==> config.mk <==
export PLATFORM = ihp-sg13g2
export DESIGN_NAME = fetch_sequencer
export DESIGN_NICKNAME = d
export VERILOG_FILES = /design/src/rtl/fetch_sequencer.sv
export SDC_FILE = /design/constraint.sdc
export NUM_CORES = 1
export LEC_CHECK = 0
export BUFFER_PORTS_ARGS = -buffer_cell sg13g2_buf_4
export CORE_MARGIN = 20
export CORE_UTILIZATION = 50
export CTS_CLUSTER_DIAMETER = 50
export DETAILED_ROUTE_END_ITERATION = 6
export HOLD_SLACK_MARGIN = 0.1
export PLACE_DENSITY_LB_ADDON = 0.15
export REMOVE_ABC_BUFFERS = 1
export SLEW_MARGIN = 10
export SYNTH_ARGS = -nofsm -noshare
export SYNTH_HDL_FRONTEND = slang
export SYNTH_SLANG_ARGS = --single-unit
==> constraint.sdc <==
create_clock -name clk_i -period 4.5 [get_ports clk_i]
set_input_delay 0.9 -clock clk_i [delete_from_list [all_inputs] [get_ports clk_i]]
set_output_delay 0.9 -clock clk_i [all_outputs]
set_load 0.01 [all_outputs]
==> src/rtl/fetch_sequencer.sv <==
// Instruction-fetch sequencer: owns the PC, keeps one imem request in flight, applies execute redirects.
// Build option FETCH_MISALIGN_TRAP_EN: misaligned redirect targets trap instead of being force-aligned.
module fetch_sequencer #(
    parameter int unsigned     XLEN     = 32,
    parameter logic [XLEN-1:0] RESET_PC = '0
) (
    input  logic            clk_i,
    input  logic            rst_ni,
    input  logic            redirect_valid_i,
    input  logic [1:0]      pc_source_i,
    input  logic [XLEN-1:0] branch_target_i,
    input  logic [XLEN-1:0] jalr_target_i,
    output logic            imem_req_o,
    output logic [XLEN-1:0] imem_addr_o,
    input  logic            imem_gnt_i,
    input  logic            imem_rvalid_i,
    input  logic [XLEN-1:0] imem_rdata_i,
    output logic            instr_valid_o,
    output logic [XLEN-1:0] instr_o,
    output logic [XLEN-1:0] instr_pc_o,
    input  logic            instr_ready_i,
    output logic            misalign_o,
    output logic [XLEN-1:0] misalign_addr_o
);

    typedef enum logic [1:0] {
        S_REQ  = 2'd0,
        S_WAIT = 2'd1,
        S_HOLD = 2'd2
`ifdef FETCH_MISALIGN_TRAP_EN
        , S_TRAP = 2'd3
`endif
    } state_e;

    localparam logic [1:0]      PCSRC_BRANCH = 2'b01;
    localparam logic [1:0]      PCSRC_JALR   = 2'b10;
    localparam logic [XLEN-1:0] INSTR_BYTES  = XLEN'(4);

    state_e          r_state;
    state_e          w_state_d;
    state_e          w_fault_state;
    logic            r_active;
    logic [XLEN-1:0] r_pc;
    logic [XLEN-1:0] w_pc_d;
    logic [XLEN-1:0] r_req_addr;
    logic [XLEN-1:0] w_req_addr_d;
    logic            r_drop;
    logic            w_drop_d;
    logic [XLEN-1:0] r_instr;
    logic [XLEN-1:0] w_instr_d;
    logic [XLEN-1:0] r_instr_pc;
    logic [XLEN-1:0] w_instr_pc_d;

    logic            w_redir;
    logic            w_mis;
    logic            w_trap_pend;
    logic            w_resume_trap;
    logic [XLEN-1:0] w_target_raw;
    logic [XLEN-1:0] w_target;
    logic [XLEN-1:0] w_pc_inc;
    logic [XLEN-1:0] w_resume_pc;

`ifdef FETCH_MISALIGN_TRAP_EN
    logic            r_trap_pend;
    logic [XLEN-1:0] r_mis_addr;
`endif

    // Taken redirect decode; jalr targets always have bit 0 cleared
    assign w_redir      = redirect_valid_i &&
                          ((pc_source_i == PCSRC_BRANCH) || (pc_source_i == PCSRC_JALR));
    assign w_target_raw = (pc_source_i == PCSRC_JALR) ? (jalr_target_i & ~XLEN'(1))
                                                      : branch_target_i;
    assign w_pc_inc     = r_pc + INSTR_BYTES;

`ifdef FETCH_MISALIGN_TRAP_EN
    assign w_target      = w_target_raw;
    assign w_mis         = w_redir && (w_target_raw[1:0] != 2'b00);
    assign w_fault_state = S_TRAP;
    assign w_trap_pend   = r_trap_pend;
`else
    assign w_target      = w_target_raw & ~XLEN'(3);
    assign w_mis         = 1'b0;
    assign w_fault_state = S_REQ;
    assign w_trap_pend   = 1'b0;
`endif

    // Where to go once a discarded response drains: latest redirect wins
    assign w_resume_pc   = w_redir ? w_target : r_pc;
    assign w_resume_trap = w_redir ? w_mis : w_trap_pend;

    always_comb begin
        w_state_d    = r_state;
        w_pc_d       = r_pc;
        w_req_addr_d = r_req_addr;
        w_drop_d     = r_drop;
        w_instr_d    = r_instr;
        w_instr_pc_d = r_instr_pc;
        case (r_state)
            S_REQ: begin
                if (!r_active) begin
                    // Nothing is presented yet, so a redirect can retarget directly
                    if (w_redir) begin
                        w_pc_d       = w_target;
                        w_req_addr_d = w_target;
                        if (w_mis) begin
                            w_state_d = w_fault_state;
                        end
                    end
                end else begin
                    if (imem_gnt_i) begin
                        w_state_d = S_WAIT;
                    end
                    if (w_redir) begin
                        w_pc_d   = w_target;
                        w_drop_d = 1'b1;
                    end
                end
            end
            S_WAIT: begin
                if (imem_rvalid_i) begin
                    if (r_drop || w_redir) begin
                        w_drop_d     = 1'b0;
                        w_pc_d       = w_resume_pc;
                        w_req_addr_d = w_resume_pc;
                        w_state_d    = w_resume_trap ? w_fault_state : S_REQ;
                    end else begin
                        w_instr_d    = imem_rdata_i;
                        w_instr_pc_d = r_req_addr;
                        w_state_d    = S_HOLD;
                    end
                end else if (w_redir) begin
                    w_pc_d   = w_target;
                    w_drop_d = 1'b1;
                end
            end
            S_HOLD: begin
                // A redirect squashes the held word and overrides the sequential pc+4
                if (w_redir) begin
                    w_pc_d       = w_target;
                    w_req_addr_d = w_target;
                    w_state_d    = w_mis ? w_fault_state : S_REQ;
                end else if (instr_ready_i) begin
                    w_pc_d       = w_pc_inc;
                    w_req_addr_d = w_pc_inc;
                    w_state_d    = S_REQ;
                end
            end
`ifdef FETCH_MISALIGN_TRAP_EN
            S_TRAP: begin
                if (w_redir && !w_mis) begin
                    w_pc_d       = w_target;
                    w_req_addr_d = w_target;
                    w_state_d    = S_REQ;
                end
            end
`endif
            default: begin
                w_state_d = S_REQ;
            end
        endcase
    end

    always_ff @(posedge clk_i) begin
        if (!rst_ni) begin
            r_state    <= S_REQ;
            r_active   <= 1'b0;
            r_pc       <= RESET_PC;
            r_req_addr <= RESET_PC;
            r_drop     <= 1'b0;
            r_instr    <= '0;
            r_instr_pc <= '0;
        end else begin
            r_state    <= w_state_d;
            r_active   <= 1'b1;
            r_pc       <= w_pc_d;
            r_req_addr <= w_req_addr_d;
            r_drop     <= w_drop_d;
            r_instr    <= w_instr_d;
            r_instr_pc <= w_instr_pc_d;
        end
    end

`ifdef FETCH_MISALIGN_TRAP_EN
    // Pending-trap flag rides along with the drop flag; offending address tracks the latest bad target
    always_ff @(posedge clk_i) begin
        if (!rst_ni) begin
            r_trap_pend <= 1'b0;
            r_mis_addr  <= '0;
        end else begin
            r_trap_pend <= w_drop_d ? (w_redir ? w_mis : r_trap_pend) : 1'b0;
            if (w_mis) begin
                r_mis_addr <= w_target;
            end
        end
    end

    assign misalign_o      = (r_state == S_TRAP);
    assign misalign_addr_o = r_mis_addr;
`else
    assign misalign_o      = 1'b0;
    assign misalign_addr_o = '0;
`endif

    assign imem_req_o    = r_active && (r_state == S_REQ);
    assign imem_addr_o   = r_req_addr;
    assign instr_valid_o = (r_state == S_HOLD);
    assign instr_o       = r_instr;
    assign instr_pc_o    = r_instr_pc;

endmodule

Word-level counts from Yosys, hierarchy flattened:

Index checks and enable logic that the tools add are counted.

* word-level logic and storage cells: 57
* output and inout port bits: 131
* flip-flop bits (word level): 132
* input bits: 104

* reduce and logical (&&, ||, !) cells: 12
* mux-type cells: 24
* bitwise gates (word level): 1
* add/sub/neg operators: 1
* eq/ne operators: 12

Operators with widths (number)
* $mux W32: 9
* $pmux W32 S3: 2
* $add A32 B3 Y32 const B: 1
* $mux W2: 6
* $ne A2 B2 Y1 const B: 6
* $reduce_and A3 Y1: 3
* $pmux W2 S3: 1
* $reduce_and A6 Y1: 1
* $mux W1: 5
* $eq A2 B1 Y1 const B: 2
* $eq A2 B2 Y1 const B: 2
* $reduce_and A4 Y1: 1
* $ne A3 B1 Y1 const B: 1
* $ne A3 B3 Y1 const B: 1
* $reduce_bool A3 Y1: 1
* $logic_and A1 B1 Y1: 2
* $logic_not A2 Y1: 1
* $logic_or A1 B1 Y1: 2
* $pmux W1 S2: 1
* $reduce_bool A2 Y1: 1
* $not A1 Y1: 1

Longest topological paths before layout:

Gate-level depths: netlist of run 1.

* depth in word-level cells: 7
* mapped depth: 10
* mapped depth without buffers: 7

Worst setup path before layout of run 1:

OpenSTA, ideal clock, no wires.

* path kind: input -> register
* from: input pc_source_i[0]
* to: register r_instr[0] (netlist: instr_o[0])
* stages: 10
* required time: 4.383 ns
* arrival: 1.933 ns
* setup time: 0.117 ns
* path slack: 2.451 ns
* buffers on the path: 4
* cells stage by stage: xnor2_1 -> nor2_1 -> buf_1 -> nor2_1 -> nand3_1 -> buf_1 -> buf_4 -> buf_2 -> mux2_1 -> and2_1

* word-level cells in the longest chain between the ends: 6
* elaborated cells on any way between the ends: 7
* those cells by class: eq/ne (2); bitwise (1); reduce/logical (4)

RTL lines
* from (decl): line 10 `input logic [1:0] pc_source_i,`
* $eq A2 B1 Y1 / $eq A2 B2 Y1 (equally long branches): line 70 `((pc_source_i == PCSRC_BRANCH) || (pc_source_i == PCSRC_JALR));`
* $logic_or A1 B1 Y1 (*): line 70
* $logic_and A1 B1 Y1 (*): line 69 `assign w_redir = redirect_valid_i &&`
* $logic_or A1 B1 Y1 (*): line 121 `if (r_drop || w_redir) begin`
* $not A1 Y1 (no source line) (*)
* $reduce_and A3 Y1 (no source line) (*)
* to (signal assigned): line 178 `r_instr <= w_instr_d;`
* to (decl): line 49 `logic [XLEN-1:0] r_instr;`

Mark *: on every way between the ends. The rest lies on a longest branch, timed or not.
A chain may end at the register's enable or synchronous reset.

Worst setup path after layout of run 1:

* from: input pc_source_i[0]
* to: register r_instr[30] (netlist: instr_o[30])

Same word-level chain as after synthesis.

==> flow_summary.toml, run 1 <==
[run_status]
violations = "max-fanout violations"
status = "finished with violations"

[flow_run]
drv_cap = 0

[placed_design]
place.gp.congestion = 0.565
pre_cts_ws_ns = 1.33
io_buffers = 197
dp.cells = 1330
dpl_cell_area_sq_um = 19000
hpwl_mm = 30.1

[routing]
wl_per_cell_um = 27.3
ant_nets = 0
drc = 0
drtIter0Drc = 426
firstDrtPassIters = 5
route.final.wire_length_mm = 37.8
vias = 8080
via_per_inst = 5.84

[global_route]
grt_max_degree = 17
grt_pass1_wl_mm = 57.4
overflow = 0
grt_use_total_pct = 10.8
antenna_found_initial = 0
grt_pass1_vias = 8199

[sta]
tns_ns = 0
clock_skew_ns = 0.00981
finalSetupViolations = 0
fanout_violations = 1
worst_slew_pin_slew_ns = 0.652
rsz0062_at_grt = "false"
worst_hold_slack_ns = 0.268
report.final.slew_viol_count = 0
fin_ws_ns = 1.72
slew_headroom_pct = 74.0
final.min_clock_period_ns = 2.78
fmax_mhz = 359
period_share_pct = 61.9
finalHoldViolCount = 0

[floorplanning]
start_util_pct = 51.6
nWellTaps = 0
core_sq_um = 29700
fp.dieArea_sq_um = 46300
die_width_um = 215
placementRows = 45
io_pins = 235
die_y_um = 215

[logic_synthesis]
synthSimpleGateAreaFrac_pct = 19.8
yosysTopAreaCell = "dfrbpq_1"
ys_ff_latch = 132
synth_cell_types = 33
synth_seq_area_share_pct = 42.2
synthesis.area_sq_um = 15300
synth-compound-area-share_pct = 16.6
yosys_warnings = 1
synth-xor-area-share_pct = 1.80
synth_top_cell_area_share_pct = 42.2
synthTopCellsByArea = "dfrbpq_1, mux2_1, o21ai_1, buf_1, and2_1"
syn_inst = 1005
synth_comb_area_leader = "simple AND/OR/NAND/NOR gates"
syn_area_per_cell_sq_um = 15.3
synthMuxAreaShare_pct = 11.1

[pwr]
switching_power_mw = 0.666
internal-power_mw = 2.89
combPwrFrac_pct = 10.4
clockPowerShare_pct = 41.8
sw_frac_of_total_pct = 18.7
p_leak_nw = 732
power_mw = 3.56
power_density_nw_per_um2 = 174
vdd_drop_max_mv = 3.72
p_seq_share_pct = 47.8

[cts]
cts_tree = "built"
post_cts_resized = 0
postCtsSetupBuffers = 0
insertion_delay_ns = 0.37
htreeDepth = 5
cts_made_buffers = 49
cts_hold_buf = 0
clock-sinks = 132
path_clk_slew_ns = 0.03
cts_root_buf = "buf_8"
clock_path_buffers = 3

[min_path]
min_path_type = "flop to flop"
whs_endpoint = "r_pc[1]"
worstHoldPathCells = 2
hp-start = "r_pc[1]"

[layout]
synthToLayoutAreaGrowth_pct = 33.7
nets = 1485
utilization_pct = 69.0
fin_area_sq_um = 20500
diodes = 0
stdcell_count = 1383
drive_above_1_share_pct = 18.1

[setup_path]
reg2regPathDepth = 8
critical_path_required_ns = 4.75
r2r-end = "instr_o[30]"
path_max_fanout = 8
endpoint_kind = "flop"
arrival_ns = 3.04
reg2reg_from = "r_state[1]"
startpoint_type = "input pin"
crit_type = "input pin to flop"
worst-r2r-setup-slack_ns = 2.01
[area by class of cell]
class                      count  area, sq um
tie                          165         1200
clock inverter                 4         21.8
clock buffer                  49         1500
timing repair buffer         300         3610
fill                        1416         9220
sequential                   132         6470
inverter                      26          142
multi-input combinational    707         7570
[worst max-delay path, cell delays in order]
cell and delay, ns:
buf_4 0.08, xnor2_1 0.13, nor2_1 0.16, nor2_1 0.32
nand3_1 0.64, buf_1 0.30, buf_1 0.23, mux2_1 0.18
and2_1 0.09
[cells in the mapped netlist]
library cell,count
a21oi_1,77
buf_4,5
nand3b_1,2
nor3_1,24
a22oi_1,17
nor3_2,2
nor2_1,62
o21ai_1,115
nand3_1,39
tielo,1
nand4_1,13
nor2b_1,1
a221oi_1,30
nand2_1,64
or4_1,2
nand2b_1,10
and4_1,8
buf_2,15
buf_1,113
xnor2_1,15
dfrbpq_1,132
or3_1,3
a21o_1,15
and2_1,82
mux2_1,94
buf_8,5
or2_1,14
nor4_2,2
nor4_1,2
xor2_1,4
tiehi,1
and3_1,10
inv_1,26
[layout by cell type (no fill, tap or decap), types with 13 or more instances in the layout]
master,instances
buf_4,197
mux2_1,94
nand3_1,39
nand4_1,13
a21oi_1,77
buf_16,16
dfrbpq_1,132
buf_8,33
a22oi_1,17
tiehi,132
xnor2_1,15
buf_1,103
nor2_1,62
nand2_1,64
o21ai_1,115
a21o_1,15
a221oi_1,30
or2_1,14
inv_1,30
nor3_1,24
and2_1,82
tielo,33
[power by group through the flow]
| stage | Combinational [mW] | Sequential [mW] | Clock, mW |
|---|---|---|---|
| finish | 0.371 | 1.70 | 1.49 |
| detailed placement | 0.364 | 1.71 | 0 |
| CTS | 0.368 | 1.70 | 1.50 |
| floorplan | 0.201 | 1.71 | 0 |
| global route | 0.409 | 1.71 | 1.56 |
| global placement | 0.359 | 1.71 | 0 |
[cells by family (layout without fill, tap and decap cells)]
| family | Yosys count | count (layout) |
|---|---|---|
| AOI/OAI and AO/OA | 254 | 254 |
| xor gates and xnor gates | 19 | 19 |
| buffers and inverters | 164 | 379 |
| DFF | 132 | 132 |
| muxes | 94 | 94 |
| other | 2 | 165 |
| and+or+nand+nor | 340 | 340 |
[worst max path at each step]
stage	startpoint	end	slack, ns	cells after the start
2_1_floorplan	pc_source_i[0]	r_pc[30]	-0.02	6
3_3_place_gp	pc_source_i[0]	instr_o[15]	1.35	9
3_5_place_dp	pc_source_i[0]	instr_o[7]	1.33	9
4_1_cts	pc_source_i[0]	instr_o[7]	1.70	9
5_1_grt	pc_source_i[0]	instr_pc_o[0]	1.55	9
6_report	pc_source_i[0]	instr_o[30]	1.72	9
[metal layers]
metal	GRT usage, %	up-vias	wire length, um
Metal1	-	4166	-
Metal2	26.5	3659	18900
Metal3	17.3	250	17000
Metal4	0.502	5	1840
Metal5	0	-	39
[registers in the layout, indices dropped and copies added (netlist names)]
register,flops
r_pc,32
instr_o,32
imem_addr_o,32
r_active,1
r_drop,1
instr_pc_o,32
r_state,2
(Power assumes the default switching activity.)
==> run 2: changes to the inputs <==
clock period = 2.8 ns   (was 4.5 ns; I/O delays follow)
==> run 2 against run 1 <==
The flow still finishes with violations (max-fanout violations). Combinational power is 62% higher. Total power grew 61%. Die area did not move. Via count decreased by 1.1%. Non-clock buffer count grew 6. Count of clock-buffer cells in the layout stayed put. Critical path depth decreased by 4. Largest cell class unchanged.
==> flow_summary.toml, run 2 (same netlist as run 1, synthesis figures left out) <==
[layout]
nets = 1491
fin_area_sq_um = 20600
final_common_cell = "buf_4"
final_cell_mix = "buf_4, dfrbpq_1, tiehi, o21ai_1, buf_1"
synthToLayoutAreaGrowth_pct = 34.1
multi_input_area_sq_um = 7570
utilization_pct = 69.2
ff_latch_area_sq_um = 6470
diodes = 0
stdcell_count = 1389
drive_above_1_share_pct = 18.4
nFillCells = 1469

[cts]
cts_hold_buf = 0
cts_root_buf = "buf_8"
clock-sinks = 132
insertion_delay_ns = 0.37
postCtsSetupBuffers = 0
cts_tree = "built"
path_clk_slew_ns = 0.02
clock_path_buffers = 3
post_cts_resized = 0
cts_made_buffers = 49
htreeDepth = 5

[routing]
via_per_inst = 5.76
drtIter0Drc = 353
route.final.wire_length_mm = 37.7
drc = 0
ant_nets = 0
drt-metal2-wl_mm = 19.6
wl_per_cell_um = 27.1
vias = 7995
dr_wl_metal4_mm = 1.26
dr_wl_metal3_mm = 16.9
firstDrtPassIters = 4

[sta]
finalHoldViolCount = 0
worst_slew_pin_slew_ns = 0.543
fmax_mhz = 473
fin_ws_ns = 0.687
clock_skew_ns = 0.00564
worst_hold_slack_ns = 0.276
rsz0062_at_grt = "false"
tns_ns = 0
finalSetupViolations = 0
fanout_violations = 1
slew_headroom_pct = 78.3
report.final.slew_viol_count = 0
final.min_clock_period_ns = 2.11
period_share_pct = 75.5

[placed_design]
io_buffers = 197
place.gp.congestion = 0.562
dpl_cell_area_sq_um = 19000
dp.cells = 1336
pre_cts_ws_ns = 0.483
hpwl_mm = 30.0

[pwr]
sw_frac_of_total_pct = 18.7
power_mw = 5.72
combPwrFrac_pct = 10.5
internal-power_mw = 4.65
switching_power_mw = 1.07
power_density_nw_per_um2 = 278
p_leak_nw = 715
p_seq_share_pct = 47.8
vdd_drop_max_mv = 6.41
clockPowerShare_pct = 41.7

[floorplanning]
nWellTaps = 0
io_pins = 235
placementRows = 45
core_sq_um = 29700
fp.dieArea_sq_um = 46300
start_util_pct = 51.6
die_y_um = 215
die_width_um = 215

[setup_path]
cpPeakStageDelay_ns = 0.29
reg2reg_from = "r_state[1]"
startpoint_type = "flop"
critical_path_required_ns = 2.24
cp_cell_sequence = "buf_1, nand2b_1, inv_1, buf_1, buf_4"
cpMaxStageDelayCell = "buf_1"
cp_common_cell = "buf_1"
path_max_fanout = 8
arrival_ns = 1.55
endpoint_kind = "output port"
crit_path_start = "r_state[0]"
crit_type = "flop to output port"

[global_route]
grt_pass1_vias = 8277
grt_max_degree = 17
grt_use_total_pct = 10.8
antenna_found_initial = 0
overflow = 0
grt_pass1_wl_mm = 57.4

[run_status]
violations = "max-fanout violations"
status = "finished with violations"

[min_path]
hp-start = "r_pc[0]"
min_path_type = "flop to flop"

[flow_run]
drv_cap = 0
## run 2: cell count changes in the layout (fill, tap and decap cells not counted)
cell   delta
buf_1     +1
buf_2     +4
buf_4     +1
## run 2: worst paths after layout
path | slack, ns | cells after the start | endpoint
worst max-delay path | 0.69 | 5 | instr_valid_o
worst max register to register | 0.79 | 8 | instr_pc_o[7]
worst min-delay path | 0.28 | 2 | r_pc[0]
worst min register to register | 0.28 | 2 | r_pc[0]
## run 2: worst max-delay path: cells and delay by family, from the launching register on
kind	cells	cell delay [ns]
flops	1	0.21
simple gates	1	0.19
buf+inv	4	0.79
## run 2: power groups by stage
stage | combinational [mW] | sequential (mW) | clock (mW)
2_1_floorplan | 0.324 | 2.75 | 0
3_3_place_gp | 0.581 | 2.75 | 0
3_5_place_dp | 0.590 | 2.75 | 0
4_1_cts | 0.595 | 2.73 | 2.41
5_1_grt | 0.661 | 2.74 | 2.50
6_report | 0.602 | 2.73 | 2.39
## run 2: area by class of cell
class | count | area share [%]
Clock buffer | 49 | 7.31
Tie cell | 165 | 5.82
Inverter | 26 | 0.688
Timing Repair Buffer | 306 | 17.8
Clock inverter | 4 | 0.106
Multi-Input combinational cell | 707 | 36.8
Sequential cell | 132 | 31.4
## run 2: routing by layer
layer | vias up | global-route usage, % | part of all wire, %
Metal4 | 0 | 0.280 | 3.3
Metal5 | - | 0 | 0
Metal1 | 4173 | - | -
Metal2 | 3606 | 26.8 | 52
Metal3 | 216 | 17.1 | 45
==> run 3: changes to the inputs <==
clock period = 1.75 ns   (was 2.8 ns; I/O delays follow)
==> run 3 against run 2 <==
The flow still finishes with violations (max-fanout violations). Highest routed layer is now Metal5. Clock power is 61% higher. Utilization is 1.5 points higher. Largest cell class unchanged. Critical path depth is 1 lower. First-iteration DRC count is 47% higher.
==> flow_summary.toml, run 3 (same netlist as run 1, synthesis figures left out) <==
[run_status]
status = "finished with violations"
violations = "max-fanout violations"

[layout]
drive_above_1_share_pct = 20.1
nets = 1532
synthToLayoutAreaGrowth_pct = 37.0
utilization_pct = 70.7
final_cell_mix = "buf_4, dfrbpq_1, tiehi, o21ai_1, buf_1"
diodes = 0
final_common_cell = "buf_4"
fin_area_sq_um = 21000

[global_route]
antenna_found_initial = 0
grt_pass1_vias = 8366
grt_use_total_pct = 11.1
overflow = 0
grt_max_degree = 17
grt_pass1_wl_mm = 58.7

[min_path]
hp-start = "rst_ni"
min_path_type = "input pin to flop"

[flow_run]
drv_cap = 0

[placed_design]
hpwl_mm = 30.6
place.gp.congestion = 0.563
dpl_cell_area_sq_um = 19500
io_buffers = 197

[setup_path]
worst-r2r-setup-slack_ns = 0.15
crit_path_start = "r_state[0]"
path_max_fanout = 8
endpoint_kind = "output port"
crit_type = "flop to output port"
arrival_ns = 1.29
reg2reg_from = "r_pc[12]"
reg2regPathDepth = 7
critical_path_required_ns = 1.40
worstSetupEndpoint = "instr_valid_o"
startpoint_type = "flop"
r2r-end = "r_pc[31]"

[sta]
final.min_clock_period_ns = 1.64
slew_headroom_pct = 85.2
report.final.slew_viol_count = 0
fanout_violations = 1
finalSetupViolations = 0
period_share_pct = 93.9
fmax_mhz = 609
finalHoldViolCount = 0
worst_slew_pin_slew_ns = 0.371
clock_skew_ns = 0.0154
rsz0062_at_grt = "false"

[routing]
wl_per_cell_um = 27.0
via_per_inst = 5.73
firstDrtPassIters = 5
drtIter0Drc = 519
drc = 0
vias = 8201
ant_nets = 0
route.final.wire_length_mm = 38.6

[cts]
cts_tree = "built"
cts_root_buf = "buf_8"
clock_path_buffers = 3
cts_made_buffers = 49
cts_hold_buf = 0
insertion_delay_ns = 0.38
clock-sinks = 132
path_clk_slew_ns = 0.03
htreeDepth = 5

[pwr]
power_density_nw_per_um2 = 439
p_leak_nw = 695
vdd_drop_max_mv = 11.3

[floorplanning]
die_width_um = 215
io_pins = 235
placementRows = 45
start_util_pct = 51.6
fp.dieArea_sq_um = 46300
nWellTaps = 0
core_sq_um = 29700
die_y_um = 215
==> run 3: cell count changes in the layout (fill, tap and decap cells not counted) <==
cell | previous run | this run
buf_2 | 4 | 26
buf_1 | 104 | 114
buf_4 | 198 | 203
buf_8 | 33 | 37
nor4_1 | 2 | 1
nor4_2 | 2 | 3
==> run 3: repair_timing <==
action / CTS / global route
endpoints found under the hold margin: 0 / 0
endpoints found under the setup margin: 0 / 1
setup buffers: 0 / 0
resized for setup: 0 / 1
==> run 3: worst max-delay path, stage by stage, from the launching register on <==
cell and delay (ns):
dfrbpq_1 0.23, nand2b_1 0.18, inv_1 0.07, buf_1 0.25
buf_4 0.18
==> run 3: metrics by stage <==
step | TNS, ns | setup WS (ns) | hold WS [ns] | total power [mW] | cells
2_1_floorplan | -224.54 | -2.22 | 0.250 | 4.92 | 1030
3_3_place_gp | 0 | 0.0999 | 0.262 | 5.37 | 1377
3_5_place_dp | 0 | 0.0611 | 0.264 | 5.38 | 1377
4_1_cts | 0 | 0.0115 | 0.173 | 9.24 | 1430
5_1_grt | 0 | 0.0193 | 0.183 | 9.52 | 1430
6_report | 0 | 0.107 | 0.181 | 9.22 | 1430
==> run 3: metal layers <==
metal	vias to the layer above	wire length, um	part of all wire (%)	global-route usage [%]
Metal5	-	5	0.013	0
Metal4	4	1580	4.1	0.0868
Metal3	247	17600	45	17.8
Metal2	3695	19500	50	27.5
Metal1	4255	-	-	-
==> run 3: power breakdown <==
group / switching, mW / internal (mW) / total [mW]
clock network: 1.14 / 2.71 / 3.85
logic: 0.519 / 0.484 / 1.00
registers: 0.0907 / 4.28 / 4.37
==> run 3: worst min-delay path by stage <==
stage | slack, ns | endpoint | cells after the start
4_1_cts | 0.17 | r_state[1] | 3
3_3_place_gp | 0.26 | r_pc[0] | 2
2_1_floorplan | 0.25 | r_pc[0] | 2
6_report | 0.18 | instr_pc_o[1] | 2
5_1_grt | 0.18 | r_state[1] | 3
3_5_place_dp | 0.26 | r_pc[1] | 2
==> run 3: area by class of cell <==
class,instances,area [sq um]
clock buffers,49,1500
inverters,26,142
multi-input cells,707,7580
repair buffers,347,4100
clock inverters,4,21.8
fillers,1432,8710
flip-flops and latches,132,6470
tie cells,165,1200
